## src/rtl/spike_dec_pkg.sv

```systemverilog
// Shared definitions for the spike rate decoder: FSM state type,
// default widths and a saturating increment helper.
package spike_dec_pkg;

  typedef enum logic {
    IDLE = 1'b0,
    RUN  = 1'b1
  } state_t;

  localparam int WIN_W_D = 8;
  localparam int CNT_W_D = 8;
  localparam int ISI_W_D = 8;

  // Adds one to val when inc is set, but never past max_val.
  // Callers zero-extend their counter to 32 bits and truncate the result.
  function automatic logic [31:0] sat_inc(input logic [31:0] val,
                                          input logic [31:0] max_val,
                                          input logic        inc);
    if (inc && (val < max_val)) begin
      return val + 32'd1;
    end
    return val;
  endfunction

endpackage

```

## src/rtl/spike_rate_decoder_edge.sv

```systemverilog
// Rising-edge detector for the incoming spike train.
// Build option SPIKE_SYNC_EN inserts a 2-flop synchronizer ahead of the
// detector for spikes arriving from an asynchronous pad (adds 2 cycles of
// spike-to-count latency). Without it spike_in is taken as clk-synchronous.
module spike_edge_detect (
  input  logic clk,
  input  logic rst_n,
  input  logic spike_in,
  output logic spike_edge
);

  logic spike_lvl;
  logic spk_prev;

`ifdef SPIKE_SYNC_EN
  logic [1:0] sync_q;

  // Two-stage synchronizer, cleared on reset so no edge appears at release
  always_ff @(posedge clk or negedge rst_n) begin
    if (!rst_n) begin
      sync_q <= 2'b00;
    end else begin
      sync_q <= {sync_q[0], spike_in};
    end
  end

  assign spike_lvl = sync_q[1];
`else
  assign spike_lvl = spike_in;
`endif

  // Previous level is tracked every cycle, even while the decoder is
  // disabled, so that resuming never manufactures a false edge
  always_ff @(posedge clk or negedge rst_n) begin
    if (!rst_n) begin
      spk_prev <= 1'b0;
    end else begin
      spk_prev <= spike_lvl;
    end
  end

  assign spike_edge = spike_lvl & ~spk_prev;

endmodule

```

## src/rtl/spike_rate_decoder.sv

```systemverilog
// Spike rate decoder: per fixed-length window reports the spike count
// (saturating) and the most recent inter-spike interval through a
// valid/ready output register. A result arriving while the previous one is
// still unaccepted is dropped and flagged on the sticky ovf output.
// Optional build macro: SPIKE_SYNC_EN (input synchronizer, see edge detect).
module spike_rate_decoder
  import spike_dec_pkg::*;
#(
  parameter int WIN_W = WIN_W_D,
  parameter int CNT_W = CNT_W_D,
  parameter int ISI_W = ISI_W_D
) (
  input  logic             clk,
  input  logic             rst_n,
  input  logic             ena,
  input  logic             spike_in,
  input  logic [WIN_W-1:0] win_len,
  output logic             out_valid,
  input  logic             out_ready,
  output logic [CNT_W-1:0] rate_out,
  output logic [ISI_W-1:0] isi_out,
  output logic             ovf
);

  localparam logic [31:0]      CNT_MAX = (32'd1 << CNT_W) - 32'd1;
  localparam logic [31:0]      ISI_MAX = (32'd1 << ISI_W) - 32'd1;
  localparam logic [WIN_W-1:0] WIN_ONE = WIN_W'(1);

  state_t             state;
  state_t             state_next;
  logic               spike_edge;
  logic               win_start;
  logic               win_end;
  logic [WIN_W-1:0]   win_q;
  logic [WIN_W-1:0]   wcnt;
  logic [CNT_W-1:0]   spk_cnt;
  logic [CNT_W-1:0]   final_cnt;
  logic [ISI_W-1:0]   isi_cnt;
  logic [ISI_W-1:0]   isi_last;
  logic [ISI_W-1:0]   isi_closed;
  logic [ISI_W-1:0]   isi_report;
  logic               isi_seen;

  spike_edge_detect u_edge (
    .clk        (clk),
    .rst_n      (rst_n),
    .spike_in   (spike_in),
    .spike_edge (spike_edge)
  );

  // Window results include an edge that lands on the window's last cycle
  assign final_cnt  = CNT_W'(sat_inc(32'(spk_cnt), CNT_MAX, spike_edge));
  assign isi_closed = ISI_W'(sat_inc(32'(isi_cnt), ISI_MAX, 1'b1));
  assign isi_report = (spike_edge && isi_seen) ? isi_closed : isi_last;

  // FSM state register
  always_ff @(posedge clk or negedge rst_n) begin
    if (!rst_n) begin
      state <= IDLE;
    end else begin
      state <= state_next;
    end
  end

  // Next state plus window start/end strobes; disabled cycles never advance
  always_comb begin
    state_next = state;
    win_start  = 1'b0;
    win_end    = 1'b0;
    case (state)
      IDLE: begin
        if (ena && (win_len != '0)) begin
          win_start  = 1'b1;
          state_next = RUN;
        end
      end
      RUN: begin
        if (ena && (wcnt == win_q - WIN_ONE)) begin
          win_end = 1'b1;
          if (win_len == '0) begin
            state_next = IDLE;
          end
        end
      end
      default: state_next = IDLE;
    endcase
  end

  // Window length latch, cycle counter and saturating spike counter
  always_ff @(posedge clk or negedge rst_n) begin
    if (!rst_n) begin
      win_q   <= '0;
      wcnt    <= '0;
      spk_cnt <= '0;
    end else if (win_start || win_end) begin
      win_q   <= win_len;
      wcnt    <= '0;
      spk_cnt <= '0;
    end else if ((state == RUN) && ena) begin
      wcnt    <= wcnt + WIN_ONE;
      spk_cnt <= CNT_W'(sat_inc(32'(spk_cnt), CNT_MAX, spike_edge));
    end
  end

  // Interval tracking runs in both states; the first edge only arms it
  always_ff @(posedge clk or negedge rst_n) begin
    if (!rst_n) begin
      isi_cnt  <= '0;
      isi_last <= '0;
      isi_seen <= 1'b0;
    end else if (ena) begin
      if (spike_edge) begin
        if (isi_seen) begin
          isi_last <= isi_closed;
        end
        isi_cnt  <= '0;
        isi_seen <= 1'b1;
      end else begin
        isi_cnt <= ISI_W'(sat_inc(32'(isi_cnt), ISI_MAX, 1'b1));
      end
    end
  end

  // Output register: load on window end when free or being drained,
  // otherwise drop the new result and raise the sticky overflow flag
  always_ff @(posedge clk or negedge rst_n) begin
    if (!rst_n) begin
      out_valid <= 1'b0;
      rate_out  <= '0;
      isi_out   <= '0;
      ovf       <= 1'b0;
    end else if (win_end) begin
      if (!out_valid || out_ready) begin
        rate_out  <= final_cnt;
        isi_out   <= isi_report;
        out_valid <= 1'b1;
      end else begin
        ovf <= 1'b1;
      end
    end else if (out_valid && out_ready) begin
      out_valid <= 1'b0;
    end
  end

endmodule
```

## config.mk

```make
export PLATFORM = asap7
export DESIGN_NAME = spike_rate_decoder
export DESIGN_NICKNAME = d
export VERILOG_FILES = /design/src/rtl/spike_dec_pkg.sv /design/src/rtl/spike_rate_decoder_edge.sv /design/src/rtl/spike_rate_decoder.sv
export SDC_FILE = /design/constraint.sdc
export NUM_CORES = 1
export LEC_CHECK = 0
export CORE_MARGIN = 2.5
export CORE_UTILIZATION = 45
export CORNER = TC
export CTS_CLUSTER_SIZE = 30
export DETAILED_ROUTE_END_ITERATION = 8
export DONT_BUFFER_PORTS = 1
export GPL_ROUTABILITY_DRIVEN = 0
export GPL_TIMING_DRIVEN = 0
export SYNTH_ARGS = -nofsm -noshare
export SYNTH_HDL_FRONTEND = slang
export SYNTH_HIERARCHICAL = 1
export SYNTH_MINIMUM_KEEP_SIZE = 0
export SYNTH_SLANG_ARGS = --single-unit
```

## constraint.sdc

```tcl
# times in ps, capacitances in fF
create_clock -name clk -period 950 [get_ports clk]
set_input_delay 237.5 -clock clk [delete_from_list [all_inputs] [get_ports clk]]
set_output_delay 237.5 -clock clk [all_outputs]
set_load 1 [all_outputs]
```

## asap7_excerpts/config.mk

```make
# From asap7/config.mk (excerpt)
# A value set with ?= is a default, which the design's own settings replace.
export DONT_USE_CELLS          = *x1p*_ASAP7* *xp*_ASAP7*
export DONT_USE_CELLS          += SDF* ICG*
export IO_PLACER_H             ?= M4
export IO_PLACER_V             ?= M5
export MIN_ROUTING_LAYER       ?= M2
export MIN_CLK_ROUTING_LAYER   ?= M4
export MAX_ROUTING_LAYER       ?= M7
```

## asap7_excerpts/tech.lef

```lef
# From asap7/lef/asap7_tech_1x_201209.lef (excerpt)
LAYER M1
  TYPE ROUTING ;
  DIRECTION VERTICAL ;
  PITCH 0.036 ;
  WIDTH 0.018 ;
END M1
LAYER M2
  TYPE ROUTING ;
  DIRECTION HORIZONTAL ;
  WIDTH 0.018 ;
  PITCH 0.045 0.036 ;
END M2
LAYER M3
  TYPE ROUTING ;
  DIRECTION VERTICAL ;
  PITCH 0.036 ;
  WIDTH 0.018 ;
END M3
LAYER M4
  TYPE ROUTING ;
  DIRECTION HORIZONTAL ;
  PITCH 0.048 ;
  WIDTH 0.024 ;
END M4
LAYER M5
  TYPE ROUTING ;
  DIRECTION VERTICAL ;
  PITCH 0.048 ;
  WIDTH 0.024 ;
END M5
LAYER M6
  TYPE ROUTING ;
  DIRECTION HORIZONTAL ;
  PITCH 0.064 ;
  WIDTH 0.032 ;
END M6
LAYER M7
  TYPE ROUTING ;
  DIRECTION VERTICAL ;
  PITCH 0.064 ;
  WIDTH 0.032 ;
  TYPE ROUTING ;
  DIRECTION VERTICAL ;
END M7
# From asap7/lef/asap7sc7p5t_28_R_1x_220121a.lef (excerpt)
SITE asap7sc7p5t
  CLASS CORE ;
  SIZE 0.054 BY 0.270 ;
END asap7sc7p5t
```

## asap7_excerpts/setRC.tcl

```tcl
# From asap7/setRC.tcl (excerpt)
# Resistance in kohm and capacitance in fF, per um of wire. Final timing uses extracted values instead.
set_layer_rc -layer M2 -resistance 4.62311E-02 -capacitance 1.84542E-01
set_layer_rc -layer M3 -resistance 3.63251E-02 -capacitance 1.53955E-01
set_layer_rc -layer M4 -resistance 2.03083E-02 -capacitance 1.89434E-01
set_layer_rc -layer M5 -resistance 1.93005E-02 -capacitance 1.71593E-01
set_layer_rc -layer M6 -resistance 1.18619E-02 -capacitance 1.76146E-01
set_layer_rc -layer M7 -resistance 1.25311E-02 -capacitance 1.47030E-01
set_wire_rc -signal -resistance 3.23151E-02 -capacitance 1.73323E-01
set_wire_rc -clock -resistance 5.13971E-02 -capacitance 1.44549E-01
```

## asap7_excerpts/cells.lib

```liberty
/* Parts of the Liberty data used for synthesis and timing (excerpt, values as in the source). It
   holds, for a selection of cell families, the type with the most total area after synthesis of the
   first run. Some cells of the worst setup path after layout of the first run are included. Some of
   that path's arcs have their delay table, with only the index points near the path's slews and
   loads. Where several tables fit an arc's edges, the slowest sets its delay; tables that set no
   delay on this path are left out. The other tables are samples, cut to their first index points.
   Units and nominal conditions, the same in each file, are given once. Other cells, attributes and
   tables are omitted. */
/* asap7/lib/NLDM/asap7sc7p5t_AO_RVT_TT_nldm_211120.lib.gz */
library (asap7sc7p5t_AO_RVT_TT_nldm_211120) {
  delay_model : table_lookup;
  capacitive_load_unit (1,ff);
  leakage_power_unit : "1pW";
  time_unit : "1ps";
  voltage_unit : "1V";
  nom_temperature : 25;
  nom_voltage : 0.7;
  operating_conditions (PVT_0P7V_25C) {
    process : 1;
    temperature : 25;
    voltage : 0.7;
  }
  cell (AO21x1_ASAP7_75t_R) {
    area : 0.08748;
    leakage_power () {
      value : 121.333;
    }
    pin (Y) {
      direction : output;
      function : "(A1 * A2) + (B)";
    }
    pin (A1) {
      direction : input;
      capacitance : 0.556025;
      rise_capacitance : 0.556025;
      fall_capacitance : 0.547479;
    }
    pin (A2) {
      direction : input;
      capacitance : 0.57002;
      rise_capacitance : 0.57002;
      fall_capacitance : 0.56961;
    }
    pin (B) {
      direction : input;
      capacitance : 0.570737;
      rise_capacitance : 0.56451;
      fall_capacitance : 0.570737;
    }
  }
}
/* asap7/lib/NLDM/asap7sc7p5t_OA_RVT_TT_nldm_211120.lib.gz */
library (asap7sc7p5t_OA_RVT_TT_nldm_211120) {
  lu_table_template (delay_template_7x7_x1) {
    variable_1 : input_net_transition;
    variable_2 : total_output_net_capacitance;
  }
  power_lut_template (power_template_7x7_x1) {
    variable_1 : input_transition_time;
    variable_2 : total_output_net_capacitance;
  }
  cell (OA21x2_ASAP7_75t_R) {
    area : 0.10206;
    leakage_power () {
      value : 177.822;
    }
    pin (Y) {
      direction : output;
      function : "(A1 * B) + (A2 * B)";
      internal_power () {
        related_pin : "B";
        when : "(!A1 * A2)";
        rise_power (power_template_7x7_x1) {
          index_1 ("5, 10");
          index_2 ("1.44, 2.88, 5.76");
          values ( \
            "0.171632, 0.179926, 0.188341", \
            "0.167973, 0.176017, 0.184647" \
          );
        }
      }
    }
    pin (A1) {
      direction : input;
      capacitance : 0.554684;
      rise_capacitance : 0.547145;
      fall_capacitance : 0.554684;
    }
    pin (A2) {
      direction : input;
      capacitance : 0.584891;
      rise_capacitance : 0.583924;
      fall_capacitance : 0.584891;
    }
    pin (B) {
      direction : input;
      capacitance : 0.572654;
      rise_capacitance : 0.572654;
      fall_capacitance : 0.565111;
    }
  }
  cell (OAI21x1_ASAP7_75t_R) {
    area : 0.11664;
    pin (Y) {
      direction : output;
      function : "(!A1 * !A2) + (!B)";
      timing () {
        related_pin : "A2";
        timing_sense : negative_unate;
        timing_type : combinational;
        cell_rise (delay_template_7x7_x1) {
          index_1 ("20, 40");
          index_2 ("5.76, 11.52");
          values ( \
            "34.0502, 56.3046", \
            "39.3948, 61.8334" \
          );
        }
      }
    }
    pin (A1) {
      direction : input;
      capacitance : 1.1124;
      rise_capacitance : 1.1124;
      fall_capacitance : 1.09705;
    }
    pin (A2) {
      direction : input;
      capacitance : 0.952497;
      rise_capacitance : 0.952497;
      fall_capacitance : 0.952422;
    }
    pin (B) {
      direction : input;
      capacitance : 1.25069;
      rise_capacitance : 1.24855;
      fall_capacitance : 1.25069;
    }
  }
}
/* asap7/lib/NLDM/asap7sc7p5t_SEQ_RVT_TT_nldm_220123.lib */
library (asap7sc7p5t_SEQ_RVT_TT_nldm_220123) {
  power_lut_template (passive_power_template_7x1) {
    variable_1 : input_transition_time;
  }
  cell (DFFASRHQNx1_ASAP7_75t_R) {
    area : 0.37908;
    leakage_power () {
      value : 288.555;
    }
    pin (QN) {
      direction : output;
      function : "IQN";
    }
    pin (CLK) {
      direction : input;
      capacitance : 0.462899;
      rise_capacitance : 0.462899;
      fall_capacitance : 0.461096;
      internal_power () {
        when : "(!D * !RESETN * !SETN * !QN)";
        rise_power (passive_power_template_7x1) {
          index_1 ("5, 10, 20");
          values ( \
            "0.267014, 0.264108, 0.259228" \
          );
        }
      }
    }
    pin (D) {
      direction : input;
      capacitance : 0.561679;
      rise_capacitance : 0.561679;
      fall_capacitance : 0.558755;
    }
    pin (RESETN) {
      direction : input;
      capacitance : 0.73979;
      rise_capacitance : 0.73979;
      fall_capacitance : 0.737324;
    }
    pin (SETN) {
      direction : input;
      capacitance : 1.07945;
      rise_capacitance : 1.07724;
      fall_capacitance : 1.07945;
    }
    ff (IQN,IQNN) {
      clear : "!SETN";
      clocked_on : "CLK";
      next_state : "!D";
      preset : "!RESETN";
    }
  }
}
/* asap7/lib/NLDM/asap7sc7p5t_SIMPLE_RVT_TT_nldm_211120.lib.gz */
library (asap7sc7p5t_SIMPLE_RVT_TT_nldm_211120) {
  lu_table_template (delay_template_7x7_x1) {
    variable_1 : input_net_transition;
    variable_2 : total_output_net_capacitance;
  }
  cell (AND2x2_ASAP7_75t_R) {
    area : 0.08748;
    pin (Y) {
      direction : output;
      function : "(A * B)";
      timing () {
        related_pin : "B";
        timing_sense : positive_unate;
        timing_type : combinational;
        cell_rise (delay_template_7x7_x1) {
          index_1 ("5, 10");
          index_2 ("1.44, 2.88");
          values ( \
            "19.3874, 22.9997", \
            "21.042, 24.6474" \
          );
        }
      }
    }
    pin (A) {
      direction : input;
      capacitance : 0.483326;
      rise_capacitance : 0.483326;
      fall_capacitance : 0.470103;
    }
    pin (B) {
      direction : input;
      capacitance : 0.526322;
      rise_capacitance : 0.526025;
      fall_capacitance : 0.526322;
    }
  }
  cell (AND3x1_ASAP7_75t_R) {
    area : 0.08748;
    leakage_power () {
      value : 100.76;
    }
    pin (Y) {
      direction : output;
      function : "(A * B * C)";
    }
    pin (A) {
      direction : input;
      capacitance : 0.589755;
      rise_capacitance : 0.589102;
      fall_capacitance : 0.589755;
    }
    pin (B) {
      direction : input;
      capacitance : 0.553015;
      rise_capacitance : 0.553015;
      fall_capacitance : 0.541101;
    }
    pin (C) {
      direction : input;
      capacitance : 0.55229;
      rise_capacitance : 0.55229;
      fall_capacitance : 0.539277;
    }
  }
  cell (NAND2x1_ASAP7_75t_R) {
    area : 0.08748;
    leakage_power () {
      value : 91.2355;
    }
    pin (Y) {
      direction : output;
      function : "(!A) + (!B)";
    }
    pin (A) {
      direction : input;
      capacitance : 0.990183;
      rise_capacitance : 0.990183;
      fall_capacitance : 0.953971;
    }
    pin (B) {
      direction : input;
      capacitance : 0.990331;
      rise_capacitance : 0.988843;
      fall_capacitance : 0.990331;
    }
  }
  cell (OR4x1_ASAP7_75t_R) {
    area : 0.10206;
    pin (Y) {
      direction : output;
      function : "(A) + (B) + (C) + (D)";
      timing () {
        related_pin : "D";
        timing_sense : positive_unate;
        timing_type : combinational;
        cell_rise (delay_template_7x7_x1) {
          index_1 ("20, 40, 80, 160");
          index_2 ("2.88, 5.76");
          values ( \
            "28.8776, 40.4277", \
            "33.7226, 45.281", \
            "40.259, 51.7764", \
            "48.8001, 60.3408" \
          );
        }
      }
    }
    pin (A) {
      direction : input;
      capacitance : 0.596175;
      rise_capacitance : 0.596175;
      fall_capacitance : 0.592498;
    }
    pin (B) {
      direction : input;
      capacitance : 0.551855;
      rise_capacitance : 0.541074;
      fall_capacitance : 0.551855;
    }
    pin (C) {
      direction : input;
      capacitance : 0.547777;
      rise_capacitance : 0.537029;
      fall_capacitance : 0.547777;
    }
    pin (D) {
      direction : input;
      capacitance : 0.567232;
      rise_capacitance : 0.554792;
      fall_capacitance : 0.567232;
    }
  }
  cell (OR5x1_ASAP7_75t_R) {
    area : 0.11664;
    pin (Y) {
      direction : output;
      function : "(A) + (B) + (C) + (D) + (E)";
      timing () {
        related_pin : "E";
        timing_sense : positive_unate;
        timing_type : combinational;
        cell_fall (delay_template_7x7_x1) {
          index_1 ("10, 20");
          index_2 ("1.44, 2.88, 5.76");
          values ( \
            "51.051, 58.3369, 70.1981", \
            "52.9409, 60.2208, 72.0801" \
          );
        }
      }
    }
    pin (A) {
      direction : input;
      capacitance : 0.516661;
      rise_capacitance : 0.516661;
      fall_capacitance : 0.515297;
    }
    pin (B) {
      direction : input;
      capacitance : 0.469667;
      rise_capacitance : 0.458156;
      fall_capacitance : 0.469667;
    }
    pin (C) {
      direction : input;
      capacitance : 0.468006;
      rise_capacitance : 0.456165;
      fall_capacitance : 0.468006;
    }
    pin (D) {
      direction : input;
      capacitance : 0.468636;
      rise_capacitance : 0.457041;
      fall_capacitance : 0.468636;
    }
    pin (E) {
      direction : input;
      capacitance : 0.505944;
      rise_capacitance : 0.493509;
      fall_capacitance : 0.505944;
    }
  }
  cell (XOR2x2_ASAP7_75t_R) {
    area : 0.16038;
    pin (Y) {
      direction : output;
      function : "(A * !B) + (!A * B)";
      timing () {
        related_pin : "B";
        timing_sense : positive_unate;
        timing_type : combinational;
        when : "!A";
        cell_rise (delay_template_7x7_x1) {
          index_1 ("20, 40");
          index_2 ("1.44, 2.88, 5.76");
          values ( \
            "26.4347, 30.2334, 36.7155", \
            "30.4349, 34.2738, 40.8107" \
          );
        }
      }
    }
    pin (A) {
      direction : input;
      capacitance : 0.920837;
      rise_capacitance : 0.839147;
      fall_capacitance : 0.920837;
    }
    pin (B) {
      direction : input;
      capacitance : 0.972031;
      rise_capacitance : 0.972031;
      fall_capacitance : 0.964337;
    }
  }
}
```

# Word-level counts from Yosys, hierarchy flattened
# Index checks and enable logic that the tools add are counted.
[totals]
register_bits = 61
in_bits = 13
output_inout_bits = 18
wordCells = 74
[op_classes]
addsub = 4
magnitude_cmp = 2
eq_ne = 2
n_mux = 28
bitwise_logic = 4
n_reduce_logical = 22
[ops]
columns = ["operator", "count"]
rows = [
  ["$mux 8", 12],
  ["$add 8x1->8 const B", 3],
  ["$lt 8x8->1 const B", 2],
  ["$mux 1", 15],
  ["$reduce_and 2->1", 6],
  ["$eq 8x8->1", 1],
  ["$logic_not 8->1", 1],
  ["$reduce_bool 2->1", 4],
  ["$reduce_bool 8->1", 1],
  ["$sub 8x1->8 const B", 1],
  ["$logic_and 1x1->1", 6],
  ["$not 1->1", 3],
  ["$reduce_and 3->1", 1],
  ["$logic_or 1x1->1", 2],
  ["$ne 2x1->1 const B", 1],
  ["$pmux 1 s2", 1],
  ["$and 1x1->1", 1],
  ["$logic_not 1->1", 1],
]

# Depth between registers and ports, before layout
# Gate-level depths: netlist of the first run.
[depth]
ltp_word = 10
depth_mapped = 8
ltp_nobuf = 7

# Modules after synthesis
# Netlist of the first run, hierarchy kept.
[modules_own_cells]
columns = ["module", "n_inst", "cells_per_inst", "area_each_um2", "seq_area_each_um2"]
rows = [
  ["spike_rate_decoder", 1, 351, 49.893, 22.745],
  ["spike_edge_detect", 1, 3, 0.569, 0.379],
]

# Least setup slack after synthesis of the first run
# OpenSTA, ideal clock, no wires.
[synth_path]
kind = "input port to flip-flop"
startpoint = "input port win_len[5]"
endpoint = "register wcnt[7]"
setup_ps = 18.7
arrival_ps = 467.9
required_time_ps = 931.3
slack_ps = 463.4
cell_stages = 7
n_path_buf = 0
cell_sequence = "OR4x1 OR5x1 OAI21x1 OR4x1 OR5x1 XOR2x2 AND2x2"
[synth_via]
elab_chain_len = 6
word_cells_on_any_way = 7
cone_classes = "mux (3); reduce/logical (4)"
[synth_rtl]
columns = ["item", "line", "source"]
rows = [
  ["from (decl)", "spike_rate_decoder.sv:17", "input logic [WIN_W-1:0] win_len,"],
  ["$reduce_bool 8->1 (*)", "spike_rate_decoder.sv:72", "if (ena && (win_len != '0)) begin"],
  ["$logic_and 1x1->1 (*)", "spike_rate_decoder.sv:72", ""],
  ["$mux 1 (*)", "spike_rate_decoder.sv:72", ""],
  ["$mux 1 (*)", "spike_rate_decoder.sv:70", "case (state)"],
  ["$logic_or 1x1->1 (*)", "spike_rate_decoder.sv:95", "end else if (win_start || win_end) begin"],
  ["$mux 8 or $reduce_bool 2->1 (tied branches)", "--", ""],
  ["to (signal assigned)", "spike_rate_decoder.sv:100", "wcnt <= wcnt + WIN_ONE;"],
  ["to (decl)", "spike_rate_decoder.sv:35", "logic [WIN_W-1:0] wcnt;"],
]
# Mark *: on every way between the ends. The rest lies on a longest branch, timed or not.
# A chain may end at the register's enable or synchronous reset.

# Worst setup path after layout of the first run
# Ends and elaborated chain as after synthesis.

# Use of the excerpt's cells after synthesis of the first run
[synth_cell_usage]
columns = ["lib_cell", "count", "total_area_um2"]
rows = [
  ["DFFASRHQNx1", 61, 23.124],
  ["OA21x2", 27, 2.756],
  ["AND3x1", 27, 2.362],
  ["NAND2x1", 27, 2.362],
  ["AO21x1", 26, 2.274],
  ["AND2x2", 17, 1.487],
  ["XOR2x2", 6, 0.962],
  ["OR4x1", 7, 0.714],
  ["OAI21x1", 5, 0.583],
  ["OR5x1", 3, 0.350],
  ["other types (22)", 148, 13.486],
  ["total", 354, 50.461],
]

# Cell delays on the worst setup path of the routed design of the first run
# With extracted wires. A load is pins plus wire; the timer also models wire resistance, so a delay can differ from the table's value at that load.
[layout_path_start]
kind = "input port to flip-flop"
port_arrival_ps = 237.5
[layout_arcs]
columns = ["lib_cell", "arc", "edges", "input_wire_delay_ps", "input_slew_ps", "load_cap_fF", "arc_delay_ps", "out_arrival_ps"]
rows = [
  ["OR4x1", "D->Y", "fall->fall", 0.1, 0.3, 0.93, 36.9, 274.5],
  ["OR5x1", "E->Y", "fall->fall", 0.1, 15.4, 2.12, 55.4, 329.9],
  ["OAI21x1", "A2->Y", "fall->rise", 0.3, 27.2, 6.08, 36.8, 367.0],
  ["OR4x1", "D->Y", "rise->rise", 0.7, 62.4, 4.19, 42.4, 410.1],
  ["OR5x1", "E->Y", "rise->rise", 0.4, 42.0, 1.87, 36.2, 446.7],
  ["XOR2x2", "B->Y", "rise->rise", 0.2, 21.8, 0.55, 24.4, 471.3],
  ["AND2x2", "B->Y", "rise->rise", 0.0, 9.0, 0.89, 19.3, 490.6],
]
[layout_path_end]
arrival_ps = 490.7
required_time_ps = 992.6
slack_ps = 501.9

==> run_results.csv, run 1 <==
group,metric,value,unit
route,drt-pass1-iter-count,4,
synth,synthesis.area,50.5,sq um
synth,synth.top_cells.by_area,"DFFASRHQNx1, OA21x2, AND3x1",
layout,final_cells,503,
setup_path,reg2regPathDepth,8,
layout,fin_util,0.525,
placed_design,hpwl,665,um
clock_tree,cts_hold_buf,0,
sta,rsz0062_at_grt,"false",
global_routing,grt_util_all_layers,0.0457,
pwr,power_leakage,39.4,nW
setup_path,worstPathRequired,993,ps
pwr,p_total,0.279,mW
pwr,p_per_area,4930,mW/mm^2
synth,postSynthCellCount,354,
synth,ys_seq_elements,61,
floorplanning,num_rows,38,
setup_path,crit_path_max_fanout,9,
setup_path,path_class,"primary input to flip-flop",
pwr,vdd_drop_max,2110,uV
synth,synth_ff_type,"DFFASRHQNx1",
setup_path,worstReg2RegStart,"wcnt[3]",
route,wl_per_cell,1.76,um
sta,tightest_slew,78.1,ps
clock_tree,cts_root_buffer,"BUFx2",
global_routing,grt_pass1_wl,1.47,mm
hold_path,hp-class,"flip-flop to flip-flop",
clock_tree,clk_latency,62,ps
layout,drive_gt1_frac,0.253,
synth,synthArstFlopShare,1.00,
clock_tree,postCtsSetupRepairBufs,0,
setup_path,crit_start,"win_len[5]",
floorplanning,fp.dieH,15.6,um
sta,hold_viol_final,0,
clock_tree,clk_pin_slew,30,ps
global_routing,grt_max_degree,62,
synth,synth_top_area_frac,0.458,
global_routing,use_m4,0.0195,
synth,ys_seq_area_frac,0.458,
route,ant_nets,0,
layout,n_antenna_cell,0,
clock_tree,clock-sinks,61,
global_routing,grt_overflow,0,
global_routing,top_usage_layer,"M2",
synth,yosys.area.top_type,"DFFASRHQNx1",
setup_path,cp-end-kind,"flip-flop",
sta,tns,0,ps
synth,yosys_warnings,33,
setup_path,startpoint_type,"primary input",
sta,worst_slack,502,ps
floorplanning,dieArea,243,sq um
synth,syn_avg_cell_area,0.143,sq um
synth,synthDistinctLibCells,32,
clock_tree,clockBufferDepth,2,
placed_design,place_ws,441,ps
placed_design,placedCellCount,489,
layout,synthToLayoutAreaGrowth,12.5,%
sta,max_slew_margin,0.756,
layout,mostFrequentLayoutCells,"DFFASRHQNx1, TIEHIx1, INVx1",
placed_design,io_buffers,0,
clock_tree,cts_tree,"done",
clock_tree,htree_levels,3,
global_routing,use_m3,0.0793,
setup_path,r2r_end,"isi_out[7]",
floorplanning,initial_core_util,0.467,
route,vias,3219,
floorplanning,io_pins,31,
clock_tree,cts_made_buffers,9,
floorplanning,core-area,108,sq um
floorplanning,fp.dieW,15.6,um
outcome,outcome,"completed",
layout,nNetsFinal,437,
sta,setup_viol,0,
global_routing,grt_pass1_vias,2948,
global_routing,use_m2,0.110,
clock_tree,cts_resized,0,
route,drc,0,
route,wl,887,um
setup_path,crit_arrival,491,ps
sta,min_period,448,ps
sta,fin_skew,5.52,ps
sta,max_freq,2230,MHz
job,maxCapViolations,0,
route,drtIter0Drc,56,
route,vias_per_cell,6.40,
sta,slew_violations,0,
setup_path,reg2reg_slack,545,ps
sta,min_period_over_period,0.472,
setup_path,endpoint,"wcnt[7]",
==> synth_stat cells, drive strengths merged, types with 2 or more instances <==
cell type / number
DFFASRHQN: 61
INV: 44
AND3: 27
NAND2: 27
OA21: 27
AO21: 26
AND2: 18
AOI21: 18
OR3: 14
XNOR2: 14
BUF: 12
NOR2: 11
OR2: 8
OR4: 8
OA211: 6
XOR2: 6
AND4: 5
OAI21: 5
OA22: 3
OAI22: 3
OR5: 3
AND5: 2
TIEHI: 2
==> metal layers <==
metal / part of all wire / wire length (um)
M2: 0.46 / 406
M3: 0.43 / 379
M4: 0.091 / 81
M5: 0.023 / 20
M6: 0 / 0
M7: 0 / 0
==> flip-flops by register name (all words and copies together), names as in the netlist <==
| signal | count |
|---|---|
| isi_cnt | 8 |
| ovf | 1 |
| isi_out | 8 |
| spk_cnt | 8 |
| wcnt | 8 |
| win_q | 8 |
| isi_last | 8 |
| isi_seen | 1 |
| out_valid | 1 |
| rate_out | 8 |
| u_edge/spk_prev | 1 |
| state | 1 |
==> area by class of cell <==
cell class,instances,area [sq um]
clock buffers,14,1.49
well taps,76,2.22
fillers,620,51.3
plain buffers,12,1.06
flip-flops and latches,61,23.1
multi-input cells,235,24.3
inverters,44,1.92
tie cells,61,2.67
==> worst max-delay path, cell delays in order <==
cell	delay, ps
OR4x1	37
OR5x1	55
OAI21x1	37
OR4x1	42
OR5x1	36
XOR2x2	24
AND2x2	19
==> logic make-up after synthesis <==
kind of cell	count (synthesis)	synth area share
flip-flops	61	0.458
AND/OR/NAND/NOR	124	0.225
XOR/XNOR	20	0.0639
AO/OA/AOI/OAI	91	0.192
other	2	0.00173
buffers and inverters	56	0.0592
==> stage by stage <==
step           hold WS, ps  area, sq um
2_1_floorplan         53.7         53.0
3_5_place_dp          57.3         55.3
4_1_cts               56.2         56.7
5_1_grt               58.6         56.7
6_report              55.7         56.7
3_3_place_gp          55.6         55.3
==> worst min-delay path by stage <==
stage,startpoint,end,slack (ps),cells after the start
final,ovf,ovf,56,1
after global routing,ovf,ovf,59,1
after CTS,ovf,ovf,56,1
after detailed placement,ovf,ovf,57,1
after global placement,ovf,ovf,56,1
after floorplan,ovf,ovf,54,1
==> power by group <==
group	internal (mW)	total, mW	switching [mW]
sequential	0.0970	0.122	0.0246
combinational	0.0618	0.106	0.0437
clock	0.0262	0.0524	0.0261
total	0.185	0.279	0.0945
Note: power is estimated with default switching activity, not from simulation.
==> run 2: changes to the inputs <==
clock period = 410 ps   (was 950 ps; I/O delays follow)
==> run 2 against run 1 <==
Compared with the run above: critical path depth grew 1; combinational power grew 130%; clock power grew 130%; setup slack lost 490 ps; clock skew is essentially flat; power grew 130%; register-to-register slack lost 530 ps; largest cell class unchanged; wire length grew 0.11%; global-route usage is the same; die area is the same.
==> run_results.csv, run 2 (synthesis gave the netlist of run 1 again) <==
group,metric,value,unit
placed_design,io_buffers,0,
setup_path,cp-end-kind,"flip-flop",
floorplanning,initial_core_util,0.467,
sta,hold_viol_final,0,
layout,synthToLayoutAreaGrowth,12.6,%
pwr,power_leakage,39.5,nW
global_routing,grt_util_all_layers,0.0457,
layout,mostFrequentLayoutCells,"DFFASRHQNx1, TIEHIx1, INVx1",
sta,slew_violations,0,
clock_tree,cts_hold_buf,0,
clock_tree,cts_resized,0,
global_routing,grt_pass1_vias,2948,
clock_tree,clk_pin_slew,31,ps
outcome,outcome,"completed",
setup_path,crit_arrival,440,ps
route,wl_per_cell,1.76,um
placed_design,dpl_cell_area,55.3,sq um
hold_path,hp-class,"primary input to asynchronous set/reset pin",
sta,fin_skew,5.53,ps
clock_tree,htree_levels,3,
clock_tree,cts_tree,"done",
placed_design,hpwl,665,um
clock_tree,clock-sinks,61,
route,vias_per_cell,6.41,
route,vias,3231,
floorplanning,core-area,108,sq um
placed_design,place_ws,12.6,ps
clock_tree,cts_made_buffers,9,
global_routing,grt_pass1_wl,1.47,mm
floorplanning,dieArea,243,sq um
setup_path,reg2regPathDepth,8,
clock_tree,cts_root_buffer,"BUFx2",
floorplanning,io_pins,31,
sta,setup_viol,0,
layout,fin_area,56.8,sq um
clock_tree,clk_latency,62,ps
floorplanning,fp.dieH,15.6,um
setup_path,path_class,"flip-flop to flip-flop",
sta,max_freq,2530,MHz
route,ant_nets,0,
route,drc,0,
pwr,p_per_area,11400,mW/mm^2
route,wl,888,um
floorplanning,num_rows,38,
sta,tightest_slew,78.6,ps
clock_tree,postCtsSetupRepairBufs,0,
global_routing,grt_max_degree,62,
route,drtIter0Drc,59,
layout,nNetsFinal,438,
sta,tns,0,ps
clock_tree,clockBufferDepth,2,
layout,fill_cells,621,
sta,min_period_over_period,0.964,
sta,worst_slack,14.9,ps
setup_path,worstPathRequired,454,ps
global_routing,grt_overflow,0,
job,maxCapViolations,0,
pwr,p_total,0.650,mW
setup_path,startpoint_type,"flip-flop",
sta,max_slew_margin,0.754,
route,drt-pass1-iter-count,4,
sta,min_period,395,ps
layout,n_antenna_cell,0,
setup_path,crit_path_max_fanout,10,
sta,rsz0062_at_grt,"false",
layout,drive_gt1_frac,0.255,
floorplanning,fp.dieW,15.6,um
pwr,vdd_drop_max,4890,uV
run 2: cell types whose count changed in the layout (fill, tap and decap cells not counted), sizes merged:
cell  previous run  this run
BUF             26        27
run 2: layout make-up:
cell class                      instances  area, sq um  area share
Multi-Input combinational cell        235         24.3       0.427
Sequential cell                        61         23.1       0.407
Tie cell                               61         2.67      0.0469
Tap cell                               76         2.22      0.0390
Inverter                               44         1.92      0.0339
Clock buffer                           14         1.49      0.0262
Buffer                                 12         1.06      0.0187
Timing Repair Buffer                    1       0.0875     0.00154
run 2: worst paths after layout:
path | to | start | slack, ps
worst min-delay path | isi_out[3] | rst_n | 11
worst max-delay path | isi_out[7] | win_q[3] | 15
worst max register to register | isi_out[7] | win_q[3] | 15
worst min register to register | ovf | ovf | 56
max in group asynchronous | isi_out[7] | rst_n | 367
min in group clk | u_edge/spk_prev | spike_in | 21
run 2: worst max-delay path, cell delays in order, from the launching register on:
cell,delay [ps]
DFFASRHQNx1,77
XNOR2x1,36
OR5x1,49
OA211x2,36
OR4x1,48
OR4x2,62
BUFx6f,31
NAND2x1,13
OA21x2,23
run 2: routing by layer:
layer / up-vias / global-route usage / routed length [um]
M7: - / 0 / 0
M6: 0 / 0 / 0
M5: 0 / 0.0159 / 19
M4: 16 / 0.0195 / 81
M3: 120 / 0.0793 / 380
M2: 1820 / 0.110 / 406
M1: 1275 / - / -
run 2: metrics by stage:
step	cells	hold WS [ps]	util
finish	504	11.0	0.526
global route	504	3.25	0.526
CTS	503	9.21	0.525
detailed placement	489	57.3	0.511
global placement	489	55.6	0.511
floorplan	413	53.7	-
run 2: power breakdown:
part	switching, mW	leakage [nW]	internal, mW	total, mW
combinational	0.103	27.1	0.145	0.248
clock	0.0605	1.77	0.0608	0.121
sequential	0.0556	10.6	0.225	0.280
total	0.219	39.5	0.430	0.650
==> run 3: changes to the inputs <==
CORE_UTILIZATION = 62   (was 45)
PLACE_DENSITY = 0.8   (was not set)
clock period = 480 ps   (was 410 ps; I/O delays follow)
==> run 3 against run 2 <==
Compared with the run above: register-to-register slack improved by 57 ps; cell count down 2.2%; critical path depth unchanged; core utilization rose by 20 points; sequential power down 14%; sequential share of layout area grew 0.26 points; flip-flop and latch count unchanged; count of clock-buffer cells in the layout is 2 lower; clock power is 15% lower.
==> run_results.csv, run 3 (synthesis gave the netlist of run 1 again) <==
group,metric,value,unit
pwr,power_leakage,39.4,nW
layout,nNetsFinal,437,
global_routing,grt_util_all_layers,0.0569,
global_routing,grt_pass1_vias,3073,
layout,drive_gt1_frac,0.256,
clock_tree,cts_tree,"done",
layout,mostFrequentLayoutCells,"DFFASRHQNx1, TIEHIx1, INVx1",
route,wl_per_cell,1.78,um
floorplanning,fp.dieH,14.0,um
setup_path,crit_arrival,455,ps
placed_design,hpwl,656,um
clock_tree,cts_resized,0,
clock_tree,htree_levels,3,
sta,max_freq,2450,MHz
clock_tree,clk_pin_slew,34,ps
global_routing,grt_max_degree,62,
clock_tree,postCtsSetupRepairBufs,0,
sta,tns,0,ps
sta,min_period_over_period,0.850,
layout,multi_input_area,24.3,sq um
sta,min_period,408,ps
sta,setup_viol,0,
setup_path,path_cells,"XNOR2x1, OR5x1, OA211x2, OR4x1, OR4x2, BUFx6f, NAND2x1, OA21x2",
floorplanning,num_rows,32,
route,vias,3277,
placed_design,place_ws,81.6,ps
sta,slew_violations,0,
route,wl,876,um
route,ant_nets,0,
sta,worst_slack,71.8,ps
setup_path,cp-end-kind,"flip-flop",
route,drt-pass1-iter-count,4,
setup_path,cp_slowest_cell,"DFFASRHQNx1",
placed_design,io_buffers,0,
pwr,p_per_area,9820,mW/mm^2
floorplanning,fp.dieW,14.0,um
floorplanning,core-area,77.4,sq um
layout,synthToLayoutAreaGrowth,11.9,%
route,vias_per_cell,6.65,
sta,rsz0062_at_grt,"false",
sta,max_slew_margin,0.760,
setup_path,startpoint_type,"flip-flop",
layout,seq_area,23.1,sq um
clock_tree,clockBufferDepth,2,
route,drc,0,
floorplanning,io_pins,31,
job,maxCapViolations,0,
layout,n_antenna_cell,0,
clock_tree,cts_root_buffer,"BUFx2",
setup_path,worstPathBufferInverterCount,1,
hold_path,hp-class,"primary input to asynchronous set/reset pin",
floorplanning,initial_core_util,0.652,
sta,fin_skew,6.90,ps
setup_path,crit_path_max_fanout,10,
clock_tree,clock-sinks,61,
clock_tree,cts_made_buffers,9,
global_routing,grt_overflow,0,
setup_path,cpPeakStageDelay,87,ps
layout,fill_cells,420,
floorplanning,dieArea,197,sq um
clock_tree,cts_hold_buf,0,
outcome,outcome,"completed",
setup_path,worstPathRequired,527,ps
setup_path,path_class,"flip-flop to flip-flop",
sta,tightest_slew,76.8,ps
setup_path,cp_top_family,"simple AND/OR/NAND/NOR gates",
sta,hold_viol_final,0,
route,drtIter0Drc,124,
pwr,vdd_drop_max,2730,uV
clock_tree,clk_latency,64,ps
global_routing,grt_pass1_wl,1.47,mm
## run 3: changes by cell type in the layout (fill, tap and decap cells not counted), sizes merged
cell	delta
INV	+4
BUF	-3
## run 3: per-layer routing
metal	routed length, um	track usage	share of wire
M2	344	0.129	0.39
M3	415	0.108	0.47
M4	99	0.0264	0.11
M5	17	0.0154	0.019
M6	0	0	0
M7	0	0	0
## run 3: path summary, 6_finish.rpt
path                       startpoint         endpoint  slack (ps)  cells past startpoint
hold reg to reg                   ovf              ovf          56                      1
min in group clk             spike_in  u_edge/spk_prev          36                      0
hold / removal                  rst_n      rate_out[1]          26                      0
max in group asynchronous       rst_n         win_q[2]         428                      0
setup reg to reg              wcnt[3]       isi_out[7]          72                      8
setup / recovery              wcnt[3]       isi_out[7]          72                      8
## run 3: final cells by class
type / count / share of cell area
tap: 64 / 0.0330
clock inverter: 4 / 0.00620
sequential: 61 / 0.410
buffer: 12 / 0.0188
multi-input combinational: 235 / 0.430
clock buffer: 12 / 0.0214
tie: 61 / 0.0473
inverter: 44 / 0.0341
## run 3: power breakdown
group | internal [mW] | switching [mW]
combinational | 0.122 | 0.0872
sequential | 0.192 | 0.0501
clock | 0.0454 | 0.0581
## run 3: through the flow
stage               utilization  std cells  total power, mW  cell area (sq um)  hold WS [ps]
floorplan                     -        413            0.434               53.0          53.7
global placement          0.709        477            0.452               54.9          55.9
finish                    0.729        493            0.555               56.5          25.5
global route              0.729        493            0.578               56.5          18.3
detailed placement        0.709        477            0.457               54.9          57.8
CTS                       0.729        493            0.558               56.5          23.0
